## src/rtl/alct_oneshot_pkg.sv

```systemverilog
// Shared types and default sizing for the per-layer anode one-shot.
package alct_oneshot_pkg;

  localparam int DEF_NCH = 112;
  localparam int DEF_CW  = 4;

  typedef enum logic [1:0] {
    OS_IDLE,
    OS_PULSE,
    OS_DEAD,
    OS_WAIT_LOW
  } os_state_t;

endpackage

```

## src/rtl/oneshot_chan.sv

```systemverilog
// Single anode channel: edge detect, programmable pulse, dead time and rearm.
module oneshot_chan
  import alct_oneshot_pkg::*;
#(
  parameter int CW          = DEF_CW,
  parameter bit REQUIRE_LOW = 1'b1
) (
  input  logic          clk,
  input  logic          rst_n,
  input  logic          ly_i,
  input  logic          mask_i,
  input  logic [CW-1:0] pulse_len_i,
  input  logic [CW-1:0] dead_len_i,
  input  logic          trig_stop_i,
  output logic          lyr_o,
  output logic          fire_o
);

  localparam os_state_t REARM_ST = REQUIRE_LOW ? OS_WAIT_LOW : OS_IDLE;

  os_state_t     state_q, state_d;
  logic [CW-1:0] cnt_q, cnt_d;
  logic          ly_d_q, ly_d_d;

  // A programmed length of zero still yields a one-clock pulse.
  function automatic logic [CW-1:0] pulse_cnt(input logic [CW-1:0] len);
    return (len == '0) ? '0 : len - 1'b1;
  endfunction

  // ly_d resets high so a line already asserted must be seen low before it can fire.
  always_ff @(posedge clk or negedge rst_n) begin
    if (!rst_n) begin
      state_q <= OS_IDLE;
      cnt_q   <= '0;
      ly_d_q  <= 1'b1;
    end else begin
      state_q <= state_d;
      cnt_q   <= cnt_d;
      ly_d_q  <= ly_d_d;
    end
  end

  always_comb begin
    state_d = state_q;
    cnt_d   = cnt_q;
    ly_d_d  = trig_stop_i ? ly_d_q : ly_i;
    if (!trig_stop_i) begin
      unique case (state_q)
        OS_IDLE: begin
          if (ly_i && !ly_d_q && !mask_i) begin
            state_d = OS_PULSE;
            cnt_d   = pulse_cnt(pulse_len_i);
          end
        end
        OS_PULSE: begin
          if (cnt_q != '0) begin
            cnt_d = cnt_q - 1'b1;
          end else if (dead_len_i != '0) begin
            state_d = OS_DEAD;
            cnt_d   = dead_len_i - 1'b1;
          end else begin
            state_d = REARM_ST;
          end
        end
        OS_DEAD: begin
          if (cnt_q != '0) cnt_d = cnt_q - 1'b1;
          else             state_d = REARM_ST;
        end
        OS_WAIT_LOW: begin
          if (!ly_i) state_d = OS_IDLE;
        end
        default: state_d = OS_IDLE;
      endcase
    end
  end

  always_comb begin
    lyr_o  = (state_q == OS_PULSE);
    fire_o = (state_q == OS_IDLE) && (state_d == OS_PULSE);
  end

endmodule

```

## src/rtl/layer_oneshot_gen2.sv

```systemverilog
// Per-layer array of anode one-shots with a registered count of channels fired per edge.
module layer_oneshot_gen2
  import alct_oneshot_pkg::*;
#(
  parameter int NCH         = DEF_NCH,
  parameter int CW          = DEF_CW,
  parameter bit REQUIRE_LOW = 1'b1
) (
  input  logic                       clk,
  input  logic                       rst_n,
  input  logic [NCH-1:0]             ly,
  input  logic [NCH-1:0]             mask,
  input  logic [CW-1:0]              pulse_len,
  input  logic [CW-1:0]              dead_len,
  input  logic                       trig_stop,
  output logic [NCH-1:0]             lyr,
  output logic [$clog2(NCH+1)-1:0]   fire_cnt
);

  localparam int FW = $clog2(NCH+1);

  logic [NCH-1:0] fire;
  logic [FW-1:0]  fire_cnt_q, fire_cnt_d;

  for (genvar g = 0; g < NCH; g++) begin : gen_chan
    oneshot_chan #(
      .CW          (CW),
      .REQUIRE_LOW (REQUIRE_LOW)
    ) u_chan (
      .clk         (clk),
      .rst_n       (rst_n),
      .ly_i        (ly[g]),
      .mask_i      (mask[g]),
      .pulse_len_i (pulse_len),
      .dead_len_i  (dead_len),
      .trig_stop_i (trig_stop),
      .lyr_o       (lyr[g]),
      .fire_o      (fire[g])
    );
  end

  // Channels never fire while frozen, so the sum is already zero under trig_stop.
  always_comb begin
    fire_cnt_d = '0;
    for (int i = 0; i < NCH; i++) begin
      fire_cnt_d = fire_cnt_d + FW'(fire[i]);
    end
  end

  always_ff @(posedge clk or negedge rst_n) begin
    if (!rst_n) fire_cnt_q <= '0;
    else        fire_cnt_q <= fire_cnt_d;
  end

  assign fire_cnt = fire_cnt_q;

endmodule
```

## config.mk

```make
export PLATFORM = asap7
export DESIGN_NAME = layer_oneshot_gen2
export DESIGN_NICKNAME = d
export VERILOG_FILES = /design/src/rtl/alct_oneshot_pkg.sv /design/src/rtl/oneshot_chan.sv /design/src/rtl/layer_oneshot_gen2.sv
export SDC_FILE = /design/constraint.sdc
export NUM_CORES = 2
export LEC_CHECK = 0
export BUFFER_PORTS_ARGS = -buffer_cell BUFx4_ASAP7_75t_R
export CORE_ASPECT_RATIO = 1.5
export CORE_MARGIN = 1.5
export CORE_UTILIZATION = 30
export CORNER = BC
export DETAILED_ROUTE_END_ITERATION = 16
export HOLD_SLACK_MARGIN = 5.0
export PLACE_DENSITY = 0.56
export SYNTH_ARGS = -nofsm -noshare
export SYNTH_HDL_FRONTEND = slang
export SYNTH_HIERARCHICAL = 1
export SYNTH_MINIMUM_KEEP_SIZE = 0
export SYNTH_SLANG_ARGS = --single-unit
```

## constraint.sdc

```tcl
# times in ps, capacitances in fF
create_clock -name clk -period 1561 [get_ports clk]
set_input_delay 312.2 -clock clk [delete_from_list [all_inputs] [get_ports clk]]
set_output_delay 312.2 -clock clk [all_outputs]
set_load 1 [all_outputs]
```

==> results.toml <==
[min_path]
hold_path.class = "reg -> reg"

[placed_design]
portBuffers = 353
hpwl_um = 21500
place_ws_ps = 328
dpl_cell_area_um2 = 1190
gp_congestion = 0.566

[routing]
drc_errors = 0
num_vias = 89178
wl_per_cell_um = 2.77
postRouteAntennaNets = 0
first_pass_iters = 6
wl_um = 30300
drt_iter0_drc = 2114
viasPerCell = 8.16

[clock_network]
clock_latency_ps = 85
cts_hold_buffers = 0
clkSinkCount = 791
numCtsBuffers = 49
clkTransAtPathRegs_ps = 15
postCtsSetupRepairBufs = 0
htreeDepth = 2
cts_buffer_depth = 3
cts_tree = "done"
cts_root_buf = "BUFx16f"
ctsResizeCount = 0

[synth]
synth_area_leaders = "DFFASRHQNx1 26%, INVx1 5.9%, OA211x2 5.7%, NAND2x1 5.2%, AOI211x1 5.1%"
netlist_area_um2 = 1140
syn_avg_cell_area_um2 = 0.124
synth_cells = 9215
synth_flop_cell = "DFFASRHQNx1"
synth_warnings = 144
yosysTopAreaCell = "DFFASRHQNx1"
yosysTopAreaCellShare_pct = 26.2
ys_seq_elements = 791
synthArstFlopShare_pct = 100
synth_cell_types = 35
seq_area_frac_synth_pct = 26.2

[timing]
tightest_slew_ps = 325
rsz0062_at_grt = "false"
maxSlewHeadroom_pct = -1.50
setup_viol = 0
finalHoldViolations = 0
setup_tns_ps = 0
fin_crit_sh_pct = 74.2
max_freq_mhz = 863
fin_skew_ps = 11.2
slew_violations = 6
worst_slack_ps = 403
min_period_ps = 1158

[worst_setup_path]
startpoint_type = "input pin"
critical_path.max_fanout = 51
crit_path_end_kind = "register"
crit_type = "in -> reg"
critPathArrivalTime_ps = 1220
cp_common_cell = "FAx1"
critPathBufInv = 10
critPathSlowestCell = "FAx1"
crit_required_ps = 1622
cpPeakStageDelay_ps = 70
cp_top_family = "adder cells"

[pwr]
p_per_area_nw_per_um2 = 5590
p_switching_w = 0.00301
pwr-share-comb_pct = 60.4
power.leakage_nw = 650
p_seq_share_pct = 27.7
irDropWorstVdd_mv = 2.97
p_int_w = 0.00383
power.share.clock_pct = 11.9
swShare_pct = 44.0

[final_layout]
final_cell_mix = "1536 x INVx1, 791 x DFFASRHQNx1, 791 x TIEHIx1"
diodes = 0
fin_area_um2 = 1220
fillers = 18337
synthToLayoutAreaGrowth_pct = 7.02
nets = 10385
layout_commonest_cell = "INVx1"
drive_gt1_share_pct = 24.7

[grt]
grt_use_total_pct = 8.33
grt_max_degree = 141
overflow = 0
grt_pass1_vias = 79866
grt_first_pass_wirelength_um = 45200

[run_status]
violations = "slew limit"
status = "finished with violations"

[job]
max_cap_violations = 0

[die]
die_y_um = 78.6
fp.dieW_um = 53.4
initial_core_util_pct = 30.1
row_count = 279
core-area_um2 = 3800
die_area_um2 = 4200
ios = 354
[worst reg2reg max path, stage delays in order, from the launching register on]
cell	delay, ps
DFFASRHQNx1	58
INVx1	28
OR5x1	36
INVx1	9
INVx1	13
FAx1	70
INVx1	15
FAx1	66
INVx1	28
FAx1	44
INVx1	15
FAx1	47
FAx1	50
FAx1	48
INVx1	16
FAx1	40
INVx1	14
FAx1	42
INVx1	13
FAx1	50
AND2x2	26
FAx1	20
MAJx2	29
AO21x1	17
OA211x2	27
AOI21x1	11
MAJx2	19
[metrics by stage]
step	cells	total power, W	utilization, %	hold slack, ps
after CTS	10929	0.00686	32.2	39.6
after global routing	10931	0.00712	32.2	40.4
final	10931	0.00684	32.2	39.2
after detailed placement	10838	0.00603	31.5	39.3
after floorplan	9893	0.00581	-	38.2
after global placement	10838	0.00604	31.5	39.0
[cells in the mapped netlist (113+ instances only)]
cell type and n:
AND2x2 237, AND3x1 453, AND4x2 113, AO21x1 452, AO32x1 334, AOI211x1 334
AOI21x1 338, BUFx6f 336, DFFASRHQNx1 791, INVx1 1536, NAND2x1 675, NOR2x1 339
OA211x2 557, OA21x2 448, OAI21x1 226, OR3x1 562, OR3x4 114, OR4x1 224
TIEHIx1 113, XNOR2x2 233, XOR2x2 236
[path summary, 6_finish.rpt]
path / depth (start not counted) / end / start / slack [ps]
setup / recovery: 27 / fire_cnt[6] / trig_stop / 403
hold / removal: 1 / gen_chan[96].u_chan/ly_d_q / gen_chan[96].u_chan/ly_d_q / 39
setup reg to reg: 26 / fire_cnt[6] / gen_chan[59].u_chan/state_q[0] / 691
hold reg to reg: 1 / gen_chan[96].u_chan/ly_d_q / gen_chan[96].u_chan/ly_d_q / 39
max in group asynchronous: 4 / gen_chan[34].u_chan/ly_d_q / rst_n / 1036
min in group asynchronous: 1 / gen_chan[40].u_chan/cnt_q[0] / rst_n / 237
[state kept, by name (all words and copies together) (netlist names)]
signal,flops
gen_chan.u_chan/cnt_q,448
gen_chan.u_chan/state_q,224
gen_chan.u_chan/ly_d_q,112
fire_cnt,7
[kinds of logic (layout without fill, tap and decap cells)]
logic type,Yosys count,in the layout,share of synthesized area [%]
and+or+nand+nor,2942,2942,24.5
AOI/OAI and AO/OA,2919,2919,30.2
buffers and inverters,1876,2075,10.2
DFF,791,791,26.2
xor gates and xnor gates,471,471,6.61
other,113,791,0.432
adders and majority gates,103,103,1.81
[layout make-up]
cell class,count,area (um2),share of cell area (%)
multi-input cells,6435,722,59.0
flip-flops and latches,791,300,24.5
inverters,1540,67.4,5.51
repair buffers,444,46.7,3.82
tie cells,791,34.6,2.83
clock buffers,75,25.5,2.08
well taps,839,24.5,2.00
clock inverters,16,2.92,0.238
[power groups by stage]
stage               registers, W  clock network, W  logic [W]
finish                   0.00189          0.000817    0.00413
global route             0.00193          0.000859    0.00433
CTS                      0.00189          0.000836    0.00414
detailed placement       0.00190                 0    0.00413
global placement         0.00191                 0    0.00413
floorplan                0.00163                 0    0.00417
[per-layer routing]
metal / vias to the layer above / global-route usage [%] / wire [um]
M7: - / 0 / 0
M6: 0 / 0 / 0
M5: 0 / 0.941 / 461
M4: 257 / 1.77 / 2310
M3: 3579 / 18.8 / 16200
M2: 51990 / 18.5 / 11400
M1: 33352 / - / -
No activity file was read; power rests on OpenSTA's default activity.
